This design was run with a modified .lib file in place of the original IHP SG13G2 PDK's. Gate delays, capacitances and power were changed (see the excerpt below), so these are not the results of the original IHP SG13G2. The PDK's .lef, .gds and wire RC files are unchanged.

**config.mk**
```make
export PLATFORM = ihp-sg13g2
export DESIGN_NAME = pci_bus_arbiter
export DESIGN_NICKNAME = d
export VERILOG_FILES = /design/src/rtl/pci_arb_pkg.sv /design/src/rtl/pci_bus_arbiter_rr_pick.sv /design/src/rtl/pci_bus_arbiter.sv
export SDC_FILE = /design/constraint.sdc
export NUM_CORES = 1
export LEC_CHECK = 0
export ABC_AREA = 1
export ABC_CLOCK_PERIOD_IN_PS = 900
export BUFFER_PORTS_ARGS = -buffer_cell sg13g2_buf_2
export CAP_MARGIN = 20
export CORE_ASPECT_RATIO = 1.2
export CORE_UTILIZATION = 35
export CTS_BUF_LIST = sg13g2_buf_8
export CTS_CLUSTER_DIAMETER = 30
export DETAILED_ROUTE_END_ITERATION = 10
export LIB_FILES = /design/modified/sg13g2_stdcell_typ_1p20V_25C.lib
export RECOVER_POWER = 100
export SETUP_SLACK_MARGIN = 0.2
export SLEW_MARGIN = 20
export SYNTH_ARGS = -nofsm -noshare
export SYNTH_HDL_FRONTEND = slang
export SYNTH_SLANG_ARGS = --single-unit
```
**constraint.sdc**
```tcl
create_clock -name clk -period 0.9 [get_ports clk]
set_clock_uncertainty 0.2 [all_clocks]
set_input_delay 0.18 -clock clk [delete_from_list [all_inputs] [get_ports clk]]
set_output_delay 0.18 -clock clk [all_outputs]
set_load 0.02 [all_outputs]
```
**src/rtl/pci_arb_pkg.sv**
```systemverilog
// Shared types and defaults for the PCI-style round-robin bus arbiter.
// Imported by the arbiter top and its rr_pick helper, and by the bus top level.
package pci_arb_pkg;

    localparam int DEF_NUM_REQ    = 4;
    localparam int DEF_MAX_TENURE = 16;
    localparam int ARB_STATE_W    = 2;

    typedef enum logic [ARB_STATE_W-1:0] {
        ARB_IDLE  = 2'd0,
        ARB_GRANT = 2'd1,
        ARB_TURN  = 2'd2
    } arb_state_e;

endpackage

```
**src/rtl/pci_bus_arbiter_rr_pick.sv**
```systemverilog
// Combinational round-robin selector: first asserted request scanning from ptr upward,
// wrapping modulo NUM_REQ.
module rr_pick
    import pci_arb_pkg::*;
#(
    parameter int NUM_REQ = DEF_NUM_REQ,
    parameter int OWNER_W = $clog2(DEF_NUM_REQ)
) (
    input  logic [NUM_REQ-1:0] req,
    input  logic [OWNER_W-1:0] ptr,
    output logic [OWNER_W-1:0] pick,
    output logic               any_req
);

    logic [2*NUM_REQ-1:0] req_dbl;
    logic [NUM_REQ-1:0]   req_rot;
    logic [OWNER_W:0]     sum;

    // Rotate so that bit 0 is the ptr position; lowest rotated bit wins.
    assign req_dbl = {req, req} >> ptr;
    assign req_rot = req_dbl[NUM_REQ-1:0];
    assign any_req = |req;

    always_comb begin
        pick = '0;
        sum  = '0;
        for (int i = NUM_REQ - 1; i >= 0; i--) begin
            if (req_rot[i]) begin
                sum = {1'b0, ptr} + (OWNER_W+1)'(i);
                if (sum >= (OWNER_W+1)'(NUM_REQ)) begin
                    sum = sum - (OWNER_W+1)'(NUM_REQ);
                end
                pick = sum[OWNER_W-1:0];
            end
        end
    end

endmodule

```
**src/rtl/pci_bus_arbiter.sv**
```systemverilog
// Round-robin system bus arbiter with registered one-hot grants, bounded tenure and a
// one-cycle turnaround. Define ARB_PARK_EN to park the idle bus on requester 0 (CPU).
module pci_bus_arbiter
    import pci_arb_pkg::*;
#(
    parameter int NUM_REQ    = DEF_NUM_REQ,
    parameter int MAX_TENURE = DEF_MAX_TENURE,
    parameter int OWNER_W    = $clog2(NUM_REQ)
) (
    input  logic               clk,
    input  logic               reset_n,
    input  logic [NUM_REQ-1:0] req,
    output logic [NUM_REQ-1:0] gnt,
    output logic [OWNER_W-1:0] owner,
    output logic               bus_busy,
    output logic               preempt
);

`ifdef ARB_PARK_EN
    localparam bit PARK = 1'b1;
`else
    localparam bit PARK = 1'b0;
`endif
    localparam int                 CNT_W    = $clog2(MAX_TENURE + 2);
    localparam logic [NUM_REQ-1:0] ONE_HOT0 = NUM_REQ'(1);

    arb_state_e         state_q, state_d;
    logic [OWNER_W-1:0] ptr_q, ptr_d;
    logic [OWNER_W-1:0] owner_q, owner_d;
    logic [CNT_W-1:0]   cnt_q, cnt_d;
    logic [NUM_REQ-1:0] gnt_q, gnt_d;
    logic               busy_q, busy_d;
    logic               preempt_q, preempt_d;

    logic [OWNER_W-1:0] pick;
    logic               any_req;
    logic               own_req, others_req, expired, park_hop;
    logic [OWNER_W:0]   owner_inc;
    logic [OWNER_W-1:0] ptr_wrap;
    logic [NUM_REQ-1:0] grant_oh;

    rr_pick #(.NUM_REQ(NUM_REQ), .OWNER_W(OWNER_W)) u_pick (
        .req     (req),
        .ptr     (ptr_q),
        .pick    (pick),
        .any_req (any_req)
    );

    // gnt_q is the owner's one-hot while in GRANT, so it doubles as the owner mask.
    assign own_req    = |(req & gnt_q);
    assign others_req = |(req & ~gnt_q);
    // >= rather than == so a requester that arrives after the counter saturated still
    // gets the bus instead of waiting behind an unbounded tenure.
    assign expired    = (MAX_TENURE != 0) && (int'(cnt_q) >= MAX_TENURE - 1) && others_req;
    assign owner_inc  = {1'b0, owner_q} + (OWNER_W+1)'(1);
    assign ptr_wrap   = (owner_inc >= (OWNER_W+1)'(NUM_REQ)) ? '0 : owner_inc[OWNER_W-1:0];
    assign grant_oh   = ONE_HOT0 << pick;
    assign park_hop   = PARK && (state_q == ARB_IDLE) && gnt_q[0] && (pick != '0);

    always_comb begin
        state_d   = state_q;
        ptr_d     = ptr_q;
        owner_d   = owner_q;
        cnt_d     = cnt_q;
        gnt_d     = gnt_q;
        busy_d    = busy_q;
        preempt_d = 1'b0;
        case (state_q)
            ARB_IDLE, ARB_TURN: begin
                if (any_req && park_hop) begin
                    // Parked grant must drop for a turnaround before another master drives.
                    gnt_d   = '0;
                    state_d = ARB_TURN;
                end else if (any_req) begin
                    gnt_d   = grant_oh;
                    owner_d = pick;
                    busy_d  = 1'b1;
                    cnt_d   = '0;
                    state_d = ARB_GRANT;
                end else begin
                    gnt_d   = PARK ? ONE_HOT0 : '0;
                    if (PARK) owner_d = '0;
                    state_d = ARB_IDLE;
                end
            end
            ARB_GRANT: begin
                if (!own_req || expired) begin
                    gnt_d     = '0;
                    busy_d    = 1'b0;
                    ptr_d     = ptr_wrap;
                    preempt_d = own_req;
                    state_d   = ARB_TURN;
                end else if (cnt_q != '1) begin
                    cnt_d = cnt_q + CNT_W'(1);
                end
            end
            default: state_d = ARB_IDLE;
        endcase
    end

    always_ff @(posedge clk) begin
        if (!reset_n) begin
            state_q   <= ARB_IDLE;
            ptr_q     <= '0;
            owner_q   <= '0;
            cnt_q     <= '0;
            gnt_q     <= '0;
            busy_q    <= 1'b0;
            preempt_q <= 1'b0;
        end else begin
            state_q   <= state_d;
            ptr_q     <= ptr_d;
            owner_q   <= owner_d;
            cnt_q     <= cnt_d;
            gnt_q     <= gnt_d;
            busy_q    <= busy_d;
            preempt_q <= preempt_d;
        end
    end

    assign gnt      = gnt_q;
    assign owner    = owner_q;
    assign bus_busy = busy_q;
    assign preempt  = preempt_q;

endmodule

```
**ihp-sg13g2_excerpts/config.mk**
```make
# Excerpt of ihp-sg13g2/config.mk
# A value set with ?= is a default, which the design's own settings replace.
export DONT_USE_CELLS += \
sg13g2_lgcp_1 \
sg13g2_sighold \
sg13g2_slgcp_1 \
sg13g2_dfrbp_2
export CORE_MARGIN ?= 17.5
export PLACE_DENSITY ?= 0.65
export MIN_ROUTING_LAYER    ?= Metal2
export MAX_ROUTING_LAYER    ?= Metal5
```
**ihp-sg13g2_excerpts/tech.lef**
```lef
# Excerpt of ihp-sg13g2/lef/sg13g2_tech.lef
LAYER Metal1
  TYPE ROUTING ;
  DIRECTION HORIZONTAL ;
  PITCH 0.42 ;
  WIDTH 0.16 ;
END Metal1
LAYER Metal2
  TYPE ROUTING ;
  DIRECTION VERTICAL ;
  PITCH 0.48 ;
  WIDTH 0.20 ;
END Metal2
LAYER Metal3
  TYPE ROUTING ;
  DIRECTION HORIZONTAL ;
  PITCH 0.42 ;
  WIDTH 0.20 ;
END Metal3
LAYER Metal4
  TYPE ROUTING ;
  DIRECTION VERTICAL ;
  PITCH 0.48 ;
  WIDTH 0.20 ;
END Metal4
LAYER Metal5
  TYPE ROUTING ;
  DIRECTION HORIZONTAL ;
  PITCH 0.42 ;
  WIDTH 0.20 ;
END Metal5
# Excerpt of ihp-sg13g2/lef/sg13g2_stdcell.lef
SITE CoreSite
  CLASS CORE ;
  SIZE 0.48 BY 3.78 ;
END CoreSite
```
**ihp-sg13g2_excerpts/setRC.tcl**
```tcl
# Excerpt of ihp-sg13g2/setRC.tcl
# kohm/um and pF/um, for estimates until the routed wires are extracted.
set_layer_rc -layer Metal2 -resistance 2.53519E-03 -capacitance 1.69121E-04
set_layer_rc -layer Metal3 -resistance 1.54329E-03 -capacitance 1.82832E-04
set_layer_rc -layer Metal4 -resistance 6.31424E-04 -capacitance 1.66454E-04
set_layer_rc -layer Metal5 -resistance 6.84051E-04 -capacitance 8.57431E-05
set_wire_rc -signal -resistance 2.07259E-03 -capacitance 1.73072E-04
set_wire_rc -clock -resistance 2.48603E-03 -capacitance 1.44812E-04
```
**ihp-sg13g2_excerpts/modified/cells.lib**
```liberty
/* modified .lib: these are not the original PDK's values */
/* An excerpt, not the whole library; the values are the modified ones that the flow read. Cells:
   for some kinds of gate, the type with the most instances after synthesis (run 1). It also covers
   part of the worst setup path after layout (run 1). Some of that path's arcs have their delay
   table, with only the index points near the path's slews and loads. Further tables are examples,
   with their first few index points only. Other cells, attributes and tables are omitted. */
/* /design/modified/sg13g2_stdcell_typ_1p20V_25C.lib (modified) */
library (sg13g2_stdcell_typ_1p20V_25C) {
  delay_model : table_lookup;
  capacitive_load_unit (1,pf);
  leakage_power_unit : "1pW";
  time_unit : "1ns";
  voltage_unit : "1V";
  nom_voltage : 1.2;
  power_lut_template (POWER_7x7ds1) {
    variable_1 : input_transition_time;
    variable_2 : total_output_net_capacitance;
  }
  lu_table_template (TIMING_DELAY_7x7ds1) {
    variable_1 : input_net_transition;
    variable_2 : total_output_net_capacitance;
  }
  power_lut_template (passive_POWER_7x1ds1) {
    variable_1 : input_transition_time;
  }
  cell (sg13g2_a21oi_1) {
    area : 9.072;
    cell_leakage_power : 62.9624;
    pin (Y) {
      direction : "output";
      function : "!((A1*A2)+B1)";
      max_capacitance : 0.3;
      timing () {
        related_pin : "A1";
        timing_sense : negative_unate;
        timing_type : combinational;
        cell_rise (TIMING_DELAY_7x7ds1) {
          index_1 ("0.0186, 0.0966");
          index_2 ("0.001, 0.0234, 0.039");
          values ( \
            "0.0417501, 0.159046, 0.239175", \
            "0.0646565, 0.187934, 0.268441" \
          );
        }
      }
    }
    pin (A1) {
      direction : "input";
      capacitance : 0.00328517;
    }
    pin (A2) {
      direction : "input";
      capacitance : 0.00332394;
    }
    pin (B1) {
      direction : "input";
      capacitance : 0.00313734;
    }
  }
  cell (sg13g2_buf_8) {
    area : 23.5872;
    cell_leakage_power : 387.906;
    pin (X) {
      direction : "output";
      function : "A";
      max_capacitance : 2.4;
      timing () {
        related_pin : "A";
        timing_sense : positive_unate;
        timing_type : combinational;
        cell_rise (TIMING_DELAY_7x7ds1) {
          index_1 ("0.0186, 0.0966, 0.174");
          index_2 ("0.001, 0.1872");
          values ( \
            "0.0407854, 0.093959", \
            "0.0683853, 0.122417", \
            "0.0863415, 0.141807" \
          );
        }
      }
    }
    pin (A) {
      direction : "input";
      capacitance : 0.00839446;
    }
  }
  cell (sg13g2_dfrbpq_1) {
    area : 48.9888;
    cell_leakage_power : 209.312;
    pin (Q) {
      direction : "output";
      function : "IQ";
      max_capacitance : 0.3;
    }
    pin (CLK) {
      direction : "input";
      capacitance : 0.00271429;
      internal_power () {
        rise_power (passive_POWER_7x1ds1) {
          index_1 ("0.0186, 0.0966");
          values ( \
            "0.0146922, 0.0141785" \
          );
        }
      }
    }
    pin (D) {
      direction : "input";
      capacitance : 0.00139123;
    }
    pin (RESET_B) {
      direction : "input";
      capacitance : 0.00498493;
    }
    ff (IQ,IQN) {
      clear : "RESET_B'";
      clocked_on : "CLK";
      next_state : "D";
    }
  }
  cell (sg13g2_dfrbpq_2) {
    area : 50.8032;
    pin (Q) {
      direction : "output";
      function : "IQ";
      max_capacitance : 0.6;
      timing () {
        related_pin : "CLK";
        timing_sense : non_unate;
        timing_type : rising_edge;
        cell_rise (TIMING_DELAY_7x7ds1) {
          index_1 ("0.0186, 0.0966");
          index_2 ("0.001, 0.0468, 0.078");
          values ( \
            "0.137333, 0.196181, 0.231899", \
            "0.168123, 0.226964, 0.262655" \
          );
        }
      }
    }
    pin (CLK) {
      direction : "input";
      capacitance : 0.00272348;
    }
    pin (D) {
      direction : "input";
      capacitance : 0.00139481;
    }
    pin (RESET_B) {
      direction : "input";
      capacitance : 0.00502811;
    }
    ff (IQ,IQN) {
      clear : "RESET_B'";
      clocked_on : "CLK";
      next_state : "D";
    }
  }
  cell (sg13g2_inv_1) {
    area : 5.4432;
    cell_leakage_power : 42.2121;
    pin (Y) {
      direction : "output";
      function : "!(A)";
      max_capacitance : 0.3;
      internal_power () {
        related_pin : "A";
        rise_power (POWER_7x7ds1) {
          index_1 ("0.0186, 0.0966, 0.174");
          index_2 ("0.001, 0.0234");
          values ( \
            "0.001488, 0.00191348", \
            "0.00148756, 0.00167663", \
            "0.00166737, 0.00162205" \
          );
        }
      }
    }
    pin (A) {
      direction : "input";
      capacitance : 0.00344094;
    }
  }
  cell (sg13g2_inv_8) {
    area : 18.144;
    pin (Y) {
      direction : "output";
      function : "!(A)";
      max_capacitance : 2.4;
      timing () {
        related_pin : "A";
        timing_sense : negative_unate;
        timing_type : combinational;
        cell_fall (TIMING_DELAY_7x7ds1) {
          index_1 ("0.0186, 0.0966, 0.174");
          index_2 ("0.001, 0.1872");
          values ( \
            "0.00956226, 0.0433886", \
            "0.0186509, 0.0707316", \
            "0.0232318, 0.0910992" \
          );
        }
      }
    }
    pin (A) {
      direction : "input";
      capacitance : 0.0269408;
    }
  }
  cell (sg13g2_nand2_1) {
    area : 7.2576;
    cell_leakage_power : 51.9972;
    pin (Y) {
      direction : "output";
      function : "!(A*B)";
      max_capacitance : 0.3;
      timing () {
        related_pin : "A";
        timing_sense : negative_unate;
        timing_type : combinational;
        cell_fall (TIMING_DELAY_7x7ds1) {
          index_1 ("0.0186, 0.0966");
          index_2 ("0.001, 0.0234");
          values ( \
            "0.0153761, 0.0633124", \
            "0.0269949, 0.0844555" \
          );
        }
      }
      internal_power () {
        related_pin : "B";
        rise_power (POWER_7x7ds1) {
          index_1 ("0.0186, 0.0966");
          index_2 ("0.001, 0.0234");
          values ( \
            "0.00199488, 0.00214576", \
            "0.00183887, 0.00200654" \
          );
        }
      }
    }
    pin (A) {
      direction : "input";
      capacitance : 0.0031168;
    }
    pin (B) {
      direction : "input";
      capacitance : 0.00321637;
    }
  }
  cell (sg13g2_nor2_1) {
    area : 7.2576;
    cell_leakage_power : 48.9249;
    pin (Y) {
      direction : "output";
      function : "!(A+B)";
      max_capacitance : 0.3;
      timing () {
        related_pin : "B";
        timing_sense : negative_unate;
        timing_type : combinational;
        cell_rise (TIMING_DELAY_7x7ds1) {
          index_1 ("0.0186, 0.0966");
          index_2 ("0.001, 0.0234");
          values ( \
            "0.0202029, 0.0956939", \
            "0.0332414, 0.115817" \
          );
        }
      }
    }
    pin (A) {
      direction : "input";
      capacitance : 0.00319271;
    }
    pin (B) {
      direction : "input";
      capacitance : 0.00306501;
    }
  }
  cell (sg13g2_o21ai_1) {
    area : 9.072;
    cell_leakage_power : 51.9224;
    pin (Y) {
      direction : "output";
      function : "!((A1+A2)*B1)";
      max_capacitance : 0.3;
      timing () {
        related_pin : "A1";
        timing_sense : negative_unate;
        timing_type : combinational;
        cell_rise (TIMING_DELAY_7x7ds1) {
          index_1 ("0.0186, 0.0966, 0.174");
          index_2 ("0.001, 0.0234");
          values ( \
            "0.0561469, 0.187847", \
            "0.0800926, 0.215067", \
            "0.0956626, 0.238363" \
          );
        }
      }
    }
    pin (A1) {
      direction : "input";
      capacitance : 0.00316926;
    }
    pin (A2) {
      direction : "input";
      capacitance : 0.00314016;
    }
    pin (B1) {
      direction : "input";
      capacitance : 0.00301705;
    }
  }
  cell (sg13g2_or4_2) {
    area : 16.3296;
    cell_leakage_power : 76.5383;
    pin (X) {
      direction : "output";
      function : "(A+B+C+D)";
      max_capacitance : 0.6;
      timing () {
        related_pin : "A";
        timing_sense : positive_unate;
        timing_type : combinational;
        cell_rise (TIMING_DELAY_7x7ds1) {
          index_1 ("0.0186, 0.0966, 0.174");
          index_2 ("0.001, 0.0468, 0.078");
          values ( \
            "0.0435203, 0.0858687, 0.110708", \
            "0.0689354, 0.111424, 0.136242", \
            "0.0874367, 0.130934, 0.155592" \
          );
        }
      }
    }
    pin (A) {
      direction : "input";
      capacitance : 0.0036978;
    }
    pin (B) {
      direction : "input";
      capacitance : 0.00359299;
    }
    pin (C) {
      direction : "input";
      capacitance : 0.00354744;
    }
    pin (D) {
      direction : "input";
      capacitance : 0.00342441;
    }
  }
  cell (sg13g2_tiehi) {
    area : 7.2576;
    cell_leakage_power : 37.1623;
    pin (L_HI) {
      direction : "output";
      function : "1";
    }
  }
  cell (sg13g2_xor2_1) {
    area : 14.5152;
    cell_leakage_power : 85.0158;
    pin (X) {
      direction : "output";
      function : "(A^B)";
      max_capacitance : 0.3;
      timing () {
        related_pin : "A";
        timing_sense : non_unate;
        timing_type : combinational;
        cell_rise (TIMING_DELAY_7x7ds1) {
          index_1 ("0.0186, 0.0966");
          index_2 ("0.001, 0.0234, 0.039");
          values ( \
            "0.0458064, 0.14872, 0.219206", \
            "0.0681249, 0.174538, 0.245253" \
          );
        }
      }
    }
    pin (A) {
      direction : "input";
      capacitance : 0.00821574;
    }
    pin (B) {
      direction : "input";
      capacitance : 0.00734392;
    }
  }
}
```
(results with the modified .lib)
After elaboration in Yosys (flattened, before gate mapping)
Cells that the tools add are included.

word-level totals
  output and inout bits = 8
  bits in registers = 17
  logic and storage cells = 71
  bits of input ports = 6

operators by class
  bitwise logic cells = 3
  reductions and logical operators = 15
  equality and inequality tests = 7
  magnitude comparators = 6
  add/sub/neg operators = 9
  mux-type cells = 22
  shift operators = 2

operator list
  operator               count
  $mux W2                10
  $mux W5                3
  $ge A3 B3 Y1 const B   4
  $reduce_or A4 Y1       3
  $pmux W5 S2            1
  $and A4 B4 Y4          2
  $mux W4                2
  $ne A2 B2 Y1 const B   4
  $pmux W4 S2            1
  $shr A8 B2 Y4          1
  $sub A2 B1 Y2 const B  4
  $add A2 B1 Y3 const B  2
  $add A2 B2 Y3 const B  2
  $reduce_and A2 Y1      3
  $reduce_and A3 Y1      2
  $add A5 B1 Y5 const B  1
  $ge A5 B4 Y1 const B   1
  $ne A5 B5 Y1 const B   1
  $not A4 Y4             1
  $pmux W2 S2            1
  $reduce_and A4 Y1      1
  $shl A1 B2 Y4 const A  1
  $ge A2 B3 Y1 const B   1
  $mux W1                3
  other kinds (9)        9

Longest topological paths before layout
Gate-level depths: netlist (run 1).

  depth after elaboration = 10
  depth in mapped cells = 15
  depth with buffers taken out = 14

By module
A second synthesis (run 1) with hierarchy kept.

unflattened totals
  cells, all modules = 166
  area total of the unflattened synthesis = 2092.0 um^2

by module, submodules not included
  module           cells an instance  seq. area each (um^2)  instances  area an instance (um^2)
  pci_bus_arbiter  126                832.8                  1          1689.2
  rr_pick          40                 0.0                    1          402.8

Worst setup path after synthesis (run 1)
OpenSTA, ideal clock, no wires.

  kind = input -> register
  start point = input port req[0]
  end point = register owner_q[1] (netlist: owner[1])
  library setup time = 94 ps
  stages = 7
  slack = 86 ps
  buffers on the path = 0
  arrival = 520 ps
  data required time = 606 ps
  cells stage by stage = or4_2 -> nand2_1 -> inv_1 -> o21ai_1 -> inv_1 -> o21ai_1 -> inv_1

between the ends
  word-level cells in the longest chain between the ends = 5
  elaborated cells between the ends (all ways) = 7
  classes of those cells = shift (1); mux (4); reduce/logical (2)

RTL lines
  what                   line                           text
  from (decl)            pci_bus_arbiter.sv:12          input logic [NUM_REQ-1:0] req,
  $shr A8 B2 Y4          pci_bus_arbiter_rr_pick.sv:20  assign req_dbl = {req, req} >> ptr;
  $mux W2 (4 in series)  pci_bus_arbiter_rr_pick.sv:28  if (req_rot[i]) begin
  to (signal assigned)   pci_bus_arbiter.sv:113         owner_q <= owner_d;
  to (decl)              pci_bus_arbiter.sv:29          logic [OWNER_W-1:0] owner_q, owner_d;

Several ways; a longest one is shown, not always the timed one.
A chain may end at the register's enable or synchronous reset.

Final worst setup path (run 1)
  start point = register ptr_q[0]
  end point = register gnt_q[1] (netlist: gnt[1])

between the ends
  word-level cells in the longest chain between the ends = 10
  elaborated cells between the ends (all ways) = 23
  classes of those cells = add/sub (7); order compare (4); shift (2); mux (10)

RTL lines
  what                                           line                                                          text
  from (decl)                                    pci_bus_arbiter.sv:28                                         logic [OWNER_W-1:0] ptr_q, ptr_d;
  from (signal assigned)                         pci_bus_arbiter.sv:112                                        ptr_q <= ptr_d;
  $add A2 B2 Y3                                  pci_bus_arbiter_rr_pick.sv:29                                 sum = {1'b0, ptr} + (OWNER_W+1)'(i);
  $ge A3 B3 Y1 or $sub A2 B1 Y2 (tied branches)  pci_bus_arbiter_rr_pick.sv:30, pci_bus_arbiter_rr_pick.sv:31
  $mux W2                                        pci_bus_arbiter_rr_pick.sv:30                                 if (sum >= (OWNER_W+1)'(NUM_REQ)) begin
  $mux W2 (3 in series)                          pci_bus_arbiter_rr_pick.sv:28
  $mux W2 *                                      pci_bus_arbiter_rr_pick.sv:28
  $shl A1 B2 Y4 *                                pci_bus_arbiter.sv:57                                         assign grant_oh = ONE_HOT0 << pick;
  $mux W4 *                                      pci_bus_arbiter.sv:74                                         end else if (any_req) begin
  $pmux W4 S2 *                                  pci_bus_arbiter.sv:68                                         case (state_q)
  to (signal assigned)                           pci_bus_arbiter.sv:115                                        gnt_q <= gnt_d;
  to (decl)                                      pci_bus_arbiter.sv:31                                         logic [NUM_REQ-1:0] gnt_q, gnt_d;

Mark *: on every way between the ends. The rest lies on a longest branch, timed or not.

Use of the excerpt's cells after synthesis (run 1)
instances and area
  cell                           count  area of all instances (um^2)
  nand2_1                        63     457.2
  inv_1                          26     141.5
  dfrbpq_1                       17     832.8
  nor2_1                         12     87.1
  o21ai_1                        7      63.5
  a21oi_1                        5      45.4
  buf_8                          2      47.2
  xor2_1                         2      29.0
  inv_8                          1      18.1
  or4_2                          1      16.3
  tiehi                          1      7.3
  types not in the excerpt (11)  43     464.5
  total                          180    2209.9

Cell delays on the worst setup path of the routed design (run 1)
With extracted wires. A load is pins plus wire; the timer also models wire resistance, so a delay can differ from the table's value at that load.

launch
  kind = register -> register
  clock arrival at the launching flip-flop = 0.0966 ns

arcs
  cell      arc     transitions  wire delay to the input (ns)  input transition (ns)  load capacitance (pF)  arc delay (ns)  output arrival (ns)
  dfrbpq_2  CLK->Q  rise->rise   0.0000                        0.0174                 0.0123                 0.1514          0.2480
  buf_8     A->X    rise->rise   0.0001                        0.0318                 0.0571                 0.0607          0.3088
  inv_8     A->Y    rise->fall   0.0017                        0.0298                 0.0346                 0.0172          0.3278
  nand2_2   A->Y    fall->rise   0.0006                        0.0124                 0.0075                 0.0143          0.3426
  nand3_1   A->Y    rise->fall   0.0000                        0.0144                 0.0098                 0.0490          0.3917
  nand2_2   B->Y    fall->rise   0.0001                        0.0535                 0.0224                 0.0356          0.4274
  buf_1     A->X    rise->rise   0.0003                        0.0316                 0.0050                 0.0490          0.4766
  nand2_1   A->Y    rise->fall   0.0000                        0.0221                 0.0048                 0.0241          0.5008
  nand2b_1  B->Y    fall->rise   0.0000                        0.0198                 0.0070                 0.0223          0.5232
  nand2_2   A->Y    rise->fall   0.0000                        0.0210                 0.0109                 0.0256          0.5488
  nand2_2   A->Y    fall->rise   0.0001                        0.0234                 0.0250                 0.0290          0.5779
  nand2_2   A->Y    rise->fall   0.0002                        0.0318                 0.0167                 0.0341          0.6122
  nor2_2    B->Y    fall->rise   0.0002                        0.0325                 0.0046                 0.0263          0.6387
  nor2b_1   A->Y    rise->fall   0.0000                        0.0222                 0.0036                 0.0165          0.6552
  nor2_1    B->Y    fall->rise   0.0000                        0.0144                 0.0038                 0.0288          0.6841

end of the path
  arrival = 0.6841 ns
  data required time = 0.7035 ns
  slack = 0.0193 ns

(results with the modified .lib)
==> results of run 1 <==
cells in the mapped netlist:
| cell | n | share of area [%] |
|---|---|---|
| xor2_1 | 2 | 1.3 |
| inv_2 | 3 | 0.99 |
| nor3_2 | 1 | 0.74 |
| dfrbpq_1 | 17 | 38 |
| buf_8 | 2 | 2.1 |
| inv_8 | 1 | 0.82 |
| nor2_2 | 1 | 0.49 |
| or4_2 | 1 | 0.74 |
| nand2b_1 | 5 | 2.1 |
| nor2_1 | 12 | 3.9 |
| inv_1 | 26 | 6.4 |
| nor2b_1 | 6 | 2.5 |
| a21oi_1 | 5 | 2.1 |
| nor3_1 | 2 | 0.82 |
| nand2_1 | 63 | 21 |
| nand2_2 | 12 | 5.9 |
| buf_16 | 1 | 2.1 |
| o21ai_1 | 7 | 2.9 |
| tiehi | 1 | 0.33 |
| nand4_1 | 5 | 2.5 |
| nand3_1 | 6 | 2.5 |
| nand3b_1 | 1 | 0.57 |
final cells by class:
type | instances | area share (%)
repair buffers | 55 | 21.0
inverters | 30 | 5.81
clock buffers | 5 | 3.66
flip-flops and latches | 17 | 26.4
tie cells | 17 | 3.83
clock inverters | 3 | 0.507
multi-input cells | 129 | 38.8
critical path: stages (launching register included):
cell and delay [ns]:
dfrbpq_2 0.15, buf_8 0.06, inv_8 0.02, nand2_2 0.01
nand3_1 0.05, nand2_2 0.04, buf_1 0.05, nand2_1 0.02
nand2b_1 0.02, nand2_2 0.03, nand2_2 0.03, nand2_2 0.03
nor2_2 0.03, nor2b_1 0.02, nor2_1 0.03
through the flow:
stage	utilization (%)	hold slack [ns]
3_5_place_dp	41.6	0.0304
3_3_place_gp	41.6	0.0296
4_1_cts	50.3	-0.00204
5_1_grt	53.8	0.00438
6_report	53.8	0.00522
2_1_floorplan	-	0.0210
power breakdown:
group,switching [mW],internal (mW)
registers,0.0521,1.53
logic,0.551,0.679
clock network,0.221,0.620
total,0.824,2.83
state kept, by name (all words and copies together), names as in the netlist:
signal / flops
bus_busy: 1
cnt_q: 5
gnt: 4
owner: 2
preempt: 1
ptr_q: 2
state_q: 2
metal layers:
layer   vias up  wire length, microns  share of wire, %  global-route usage, %
Metal3       47                  1590                35                   6.22
Metal2      557                  2690                59                   14.4
Metal5        -                     0                 0                      0
Metal1      697                     -                 -                      -
Metal4        0                   265               5.8                      0
final timing paths:
| kind | start | end | cells after the start |
|---|---|---|---|
| setup / recovery | ptr_q[0] | gnt[1] | 14 |
| hold / removal | reset_n | bus_busy | 3 |
| setup reg to reg | ptr_q[0] | gnt[1] | 14 |
| hold reg to reg | cnt_q[4] | cnt_q[4] | 4 |
cells in the final DEF, fill, tap and decap left out, types with 5 or more instances in the layout:
| cell type | count |
|---|---|
| nand4_1 | 5 |
| nand3_1 | 6 |
| o21ai_1 | 7 |
| dfrbpq_2 | 9 |
| inv_1 | 26 |
| inv_2 | 6 |
| nand2_1 | 37 |
| buf_1 | 31 |
| nand2b_1 | 5 |
| nand2_2 | 38 |
| dfrbpq_1 | 8 |
| nor2b_1 | 5 |
| buf_2 | 11 |
| buf_8 | 16 |
| nor2_2 | 10 |
| tiehi | 17 |
cell families after synthesis:
kind of cell | Yosys count
buf+inv | 33
other cells | 1
simple gates | 115
xor+xnor | 2
flops | 17
compound gates | 12
repair_timing:
action / 4_1_cts / 5_1_grt
gates resized for setup: 35 / 19
hold endpoints to repair: 1 / 0
setup buffers: 21 / 12
endpoints found under the setup margin: 23 / 25
pin swaps: 11 / 17
==> impl_metrics.ini, run 1 <==
[floorplanning]
taps = 0
initial_core_util_pct = 36.9
die_area_sq_um = 13100
row_count = 22
die_h_microns = 122
core_area_sq_um = 5990
num_io_pins = 14
dieWidth_microns = 108

[sta]
rsz0062_at_grt = true
final-setup-viol-count = 0
drv_slew = 0
drv_fanout = 0
finalCritPeriodShare_pct = 97.9
hold_viol = 0
worstMarginPinSlew_ns = 0.0970
fin_setup_tns_ns = 0
fmax_mhz = 1140
min_period_ns = 0.881
max_slew_margin_pct = 96.1
fin_ws_ns = 0.0193

[worst_setup_path]
worstSetupPathType = reg2reg
rrSetupSlack_ns = 0.02
crit_path_max_fanout = 6
critPathLaunchType = flop
critPathArrivalTime_ns = 0.68
critPathRequiredTime_ns = 0.70
cp-end-kind = flop

[routing]
wl_per_cell_microns = 17.8
ant_nets = 0
dr.first_iter.drc_count = 63
via_per_inst = 5.08
route.vias.total = 1301
drcViolationCount = 0
routed_wl_microns = 4550
dr.pass1.iters = 5

[placed_design]
dp_slack_ns = -0.0128
dp_cells = 215
gp_congestion = 0.439
postPlaceCellArea_sq_um = 2490
io_buffers = 13
dp_hpwl_microns = 2950

[synthesis]
yosysSeqAreaShare_pct = 37.7
ys_warn_count = 1
syn_area_sq_um = 2210
synth_comb_area_leader = simple AND/OR/NAND/NOR gates
synth-compound-area-share_pct = 4.93
avgSynthCellArea_sq_um = 12.3
synth_xor_area_share_pct = 1.31
yosysUniqueCellTypes = 22
netlist_instances = 180
synth.area.mux_share_pct = 0
ys_ff_latch = 17
yosys.area_share.simple_pct = 43.3

[final_layout]
antennaDiodeCount = 0
drive_above_1_share_pct = 39.1
final_nets = 261
layout.cells.non_filler = 256
syn_to_final_growth_pct = 45.6
final_area_sq_um = 3220
multi_input_area_sq_um = 1250
fill_cells = 343
seqCellArea_sq_um = 849

[clock_network]
htree_levels = 2
clk_pin_slew_ns = 0.02
cts_tree = built
clkLatencyLatePin_ns = 0.10
clk_path_buf_depth = 2
numCtsBuffers = 5
cts-root-buf = buf_8
cts_sinks = 17

[grt]
overflow = 0
grt_max_degree = 9
antenna_found_initial = 0
grt_use_total_pct = 4.90
grt_pass1_wl_microns = 6900
first_global_vias = 1172

[min_path]
hold_class = in2reg

[power]
power_mw = 3.66
power_density_nw_per_um2 = 1140
leakage_nw = 122
irDropWorstVdd_uv = 8790

[outcome]
status = completed

[run]
drv_cap = 0
Note: power is estimated with default switching activity, not from simulation.
==> run 2, diff against run 1 <==
==> constraint.sdc (replaced) <==
create_clock -name clk -period 0.9 [get_ports clk]
set_clock_uncertainty 0.2 [all_clocks]
set_input_delay 0.045 -clock clk [delete_from_list [all_inputs] [get_ports clk]]
set_output_delay 0.045 -clock clk [all_outputs]
set_load 0.02 [all_outputs]
(results with the modified .lib)
==> run 2 against run 1 <==
Via count is 5.0% lower. Design area is 5.4% lower. Fmax is 1.8% higher. Combinational power is 18% lower. First-iteration DRC count is 14% higher. Cell count is 1.6% lower. Wire length is 8.2% lower. Count of clock-buffer cells in the layout stayed put. Die area stayed put.
==> impl_metrics.ini, run 2 (synthesis results as in run 1) <==
[outcome]
status = completed

[placed_design]
dp_hpwl_microns = 2730
dp_cells = 209
io_buffers = 13
gp_congestion = 0.468
postPlaceCellArea_sq_um = 2430
dp_slack_ns = 0.00190

[final_layout]
final_nets = 257
antennaDiodeCount = 0
final_area_sq_um = 3040
final_common_cell = nand2_2
fill_cells = 372
largest_register = cnt_q
drive_above_1_share_pct = 38.9
largest_reg_flops = 5
layout.cells.non_filler = 252
syn_to_final_growth_pct = 37.8
layout_common_cells = nand2_2, buf_1, nand2_1, inv_1, tiehi

[power]
power_density_nw_per_um2 = 1130
power_mw = 3.43
irDropWorstVdd_uv = 9090
leakage_nw = 124

[run]
drv_cap = 0

[worst_setup_path]
crit_start = ptr_q[0]
cp-end-kind = flop
path_cells = buf_8 -> inv_8 -> nand2_2 -> nand3_1 -> nand2_2 -> nor2b_2 -> nand2_2 -> nand2_2 -> nand2_2 -> nor2_2 -> nor2b_1 -> nor2b_1
crit-reg2reg-launch = ptr_q[0]
crit_buf_inv = 2
slowest_delay_ns = 0.16
critPathRequiredTime_ns = 0.70
path_delay_family = simple AND/OR/NAND/NOR gates
crit_path_max_fanout = 5
slowest_stage = dfrbpq_2
critPathLaunchType = flop
worstSetupPathType = reg2reg
cpMostUsedCell = nand2_2
critPathArrivalTime_ns = 0.67

[clock_network]
clk_pin_slew_ns = 0.02
clkLatencyLatePin_ns = 0.10
numCtsBuffers = 5
cts_tree = built
clk_path_buf_depth = 2
cts_sinks = 17
cts-root-buf = buf_8
htree_levels = 2

[grt]
overflow = 0
grt_max_degree = 9
grt_use_total_pct = 4.80
first_global_vias = 1191
grt_pass1_wl_microns = 6770
antenna_found_initial = 0

[min_path]
hold_class = reg2reg
worstHoldStart = cnt_q[4]

[sta]
worstMarginPinSlew_ns = 0.128
hold_viol = 0
rsz0062_at_grt = true
min_period_ns = 0.865
max_slew_margin_pct = 94.9
final-setup-viol-count = 0
finalCritPeriodShare_pct = 96.2
drv_fanout = 0
fmax_mhz = 1160
fin_ws_ns = 0.0346
drv_slew = 0

[floorplanning]
num_io_pins = 14
die_h_microns = 122
dieWidth_microns = 108
initial_core_util_pct = 36.9
row_count = 22
core_area_sq_um = 5990
die_area_sq_um = 13100
taps = 0

[routing]
wl_per_cell_microns = 16.6
routed_wl_microns = 4180
via_per_inst = 4.90
dr.first_iter.drc_count = 72
dr.pass1.iters = 4
ant_nets = 0
route.vias.total = 1236
drcViolationCount = 0
==> run 2: power by group <==
group | switching [mW] | internal, mW | total, mW
Sequential | 0.0492 | 1.53 | 1.58
Clock | 0.223 | 0.620 | 0.843
Combinational | 0.528 | 0.478 | 1.01
==> run 2: path summary, 6_finish.rpt <==
check / cells past startpoint / slack, ns / endpoint
max: 12 / 0.03 / gnt[0]
min: 4 / 0.03 / cnt_q[4]
max reg2reg: 12 / 0.03 / gnt[0]
min reg2reg: 4 / 0.03 / cnt_q[4]
==> run 2: through the flow <==
stage	setup TNS [ns]	utilization, %	hold WS (ns)
after floorplan	0	-	-0.0627
after global placement	0	40.6	-0.0198
after detailed placement	0	40.6	-0.0227
after CTS	0	48.5	-0.128
after global routing	-0.0687	50.8	0.0453
final	0	50.8	0.0325
==> run 2: cell type report <==
class / count / area (sq um) / area share [%]
clock inverter: 3 / 16.3 / 0.536
multi-input combinational: 129 / 1270 / 41.7
timing repair buffer: 51 / 475 / 15.6
clock buffer: 5 / 118 / 3.87
sequential: 17 / 851 / 27.9
tie: 17 / 123 / 4.05
inverter: 30 / 191 / 6.26
==> run 2: per-layer routing <==
metal	wire length (microns)	vias to the layer above	share of wire (%)	track usage (%)
Metal3	1460	31	35	5.99
Metal5	0	-	0	0
Metal4	177	0	4.2	0
Metal2	2540	518	61	14.2
Metal1	-	687	-	-
==> run 2: what timing repair did <==
item	4_1_cts	5_1_grt
gates resized for setup	30	28
setup buffers	26	8
pin swaps	19	16
hold endpoints to repair	17	11
endpoints found under the setup margin	17	17
==> run 2: tightest hold or removal path: stages, from the launching register on <==
cell	delay (ns)
dfrbpq_1	0.14
nand2_1	0.02
nand2_1	0.02
nand2_1	0.02
inv_1	0.01
==> run 3, diff against run 2 <==
==> constraint.sdc (replaced) <==
create_clock -name clk -period 0.9 [get_ports clk]
set_clock_uncertainty 0.2 [all_clocks]
set_input_delay 0.135 -clock clk [delete_from_list [all_inputs] [get_ports clk]]
set_output_delay 0.135 -clock clk [all_outputs]
set_load 0.02 [all_outputs]
(results with the modified .lib)
==> run 3 against run 2 <==
The flow now finishes with violations (hold timing). Core utilization up 0.55 points. Global-route usage down 0.24 points. Worst setup slack better by 0.0059 ns. Sequential power about the same. Combinational power about the same. Wire length up 5.4%. Sequential share of layout area down 0.36 points. Critical path type unchanged. Largest power group unchanged. Highest routed layer unchanged.
==> impl_metrics.ini, run 3 (synthesis results as in run 1) <==
[worst_setup_path]
crit_path_max_fanout = 3
cp-end-kind = flop
worstSetupPathType = reg2reg
crit_cells = 12
critPathLaunchType = flop
r2r-end = cnt_q[3]
rrSetupSlack_ns = 0.04
slowest_delay_ns = 0.15
crit_buf_inv = 6
critPathArrivalTime_ns = 0.67
slowest_stage = dfrbpq_1
cpMostUsedCell = buf_1
r2r_cells = 12
crit-reg2reg-launch = cnt_q[1]
path_delay_family = buffers and inverters
path_cells = nand2_2 -> nor2_2 -> nand2_2 -> buf_1 -> buf_2 -> buf_1 -> buf_1 -> buf_1 -> nand4_1 -> nand2_1 -> nand2_1 -> inv_1
critPathRequiredTime_ns = 0.71

[floorplanning]
die_area_sq_um = 13100
row_count = 22
initial_core_util_pct = 36.9
num_io_pins = 14
core_area_sq_um = 5990
dieWidth_microns = 108
die_h_microns = 122
taps = 0

[sta]
hold_viol = 4
max_slew_margin_pct = 95.5
holdWs_ns = -0.0306
min_period_ns = 0.859
fmax_mhz = 1160
fin_setup_tns_ns = 0
finalCritPeriodShare_pct = 95.5
worstMarginPinSlew_ns = 0.113
drv_fanout = 0
final-setup-viol-count = 0
drv_slew = 0
fin_ws_ns = 0.0405
rsz0062_at_grt = true

[grt]
first_global_vias = 1129
overflow = 0
grt_pass1_wl_microns = 6540
grt_max_degree = 9
grt_use_total_pct = 4.56
antenna_found_initial = 0

[final_layout]
syn_to_final_growth_pct = 39.2
layout_common_cells = buf_1, nand2_1, nand2_2, inv_1, tiehi
largest_register = cnt_q
antennaDiodeCount = 0
final_nets = 265
drive_above_1_share_pct = 32.7
final_common_cell = buf_1
largest_reg_flops = 5

[placed_design]
dp_hpwl_microns = 2750
io_buffers = 13
dp_slack_ns = 0.0380
gp_congestion = 0.469

[outcome]
status = complete, but fails checks
violations = hold timing

[clock_network]
cts_sinks = 17
numCtsBuffers = 5
htree_levels = 2
clk_path_buf_depth = 2
cts_tree = built
clk_pin_slew_ns = 0.02
cts-root-buf = buf_8
clkLatencyLatePin_ns = 0.10

[power]
power_density_nw_per_um2 = 1110
leakage_nw = 121
irDropWorstVdd_uv = 14100
power_mw = 3.40

[routing]
ant_nets = 0
drcViolationCount = 0
dr.pass1.iters = 4
wl_per_cell_microns = 17.0
route.vias.total = 1281
via_per_inst = 4.93
dr.first_iter.drc_count = 47
routed_wl_microns = 4410

[min_path]
min_to = gnt[2]
hold_class = in2reg
worstHoldStart = reset_n
holdPathStages = 3

[run]
drv_cap = 0
-- run 3: final cells by class --
class,instances,area [sq um]
Sequential cell,17,849
Timing Repair Buffer,59,557
Multi-Input combinational cell,129,1210
Clock buffer,5,118
Clock inverter,3,16.3
Fill cell,385,2910
Tie cell,17,123
Inverter,30,200
-- run 3: report_power, final --
group	internal, mW	total (mW)	switching, mW
sequential	1.53	1.58	0.0476
clock	0.619	0.837	0.217
combinational	0.481	0.986	0.504
-- run 3: worst max-delay path by stage --
stage / slack (ns) / from / to
6_report: 0.04 / cnt_q[1] / cnt_q[3]
5_1_grt: -0.004 / ptr_q[0] / gnt[3]
4_1_cts: 0.05 / ptr_q[0] / gnt[3]
3_5_place_dp: 0.04 / ptr_q[0] / gnt[3]
3_3_place_gp: 0.03 / ptr_q[0] / gnt[3]
2_1_floorplan: 0.11 / ptr_q[0] / owner[1]
-- run 3: worst min-delay path, cell delays in order --
cell,delay (ns)
buf_2,0.07
nand2_1,0.02
inv_1,0.01
-- run 3: timing repair --
item | CTS | global route
endpoints found under the setup margin | 18 | 20
gates resized for setup | 26 | 22
hold endpoints to repair | 5 | 3
setup buffers | 21 | 20
pin swaps | 14 | 22
-- run 3: layer usage --
layer | up-vias | global-route usage [%] | wire length [microns]
Metal1 | 701 | - | -
Metal2 | 557 | 13.3 | 2730
Metal3 | 23 | 5.88 | 1580
Metal4 | 0 | 0 | 95
Metal5 | - | 0 | 0
-- run 3: through the flow --
stage	cells	hold slack [ns]	utilization, %	instance area [sq um]
2_1_floorplan	196	0.0210	-	2370
3_3_place_gp	211	0.0303	40.9	2450
3_5_place_dp	211	0.0310	40.9	2450
4_1_cts	240	-0.0305	47.6	2850
5_1_grt	260	-0.0253	51.4	3080
6_report	260	-0.0306	51.4	3080
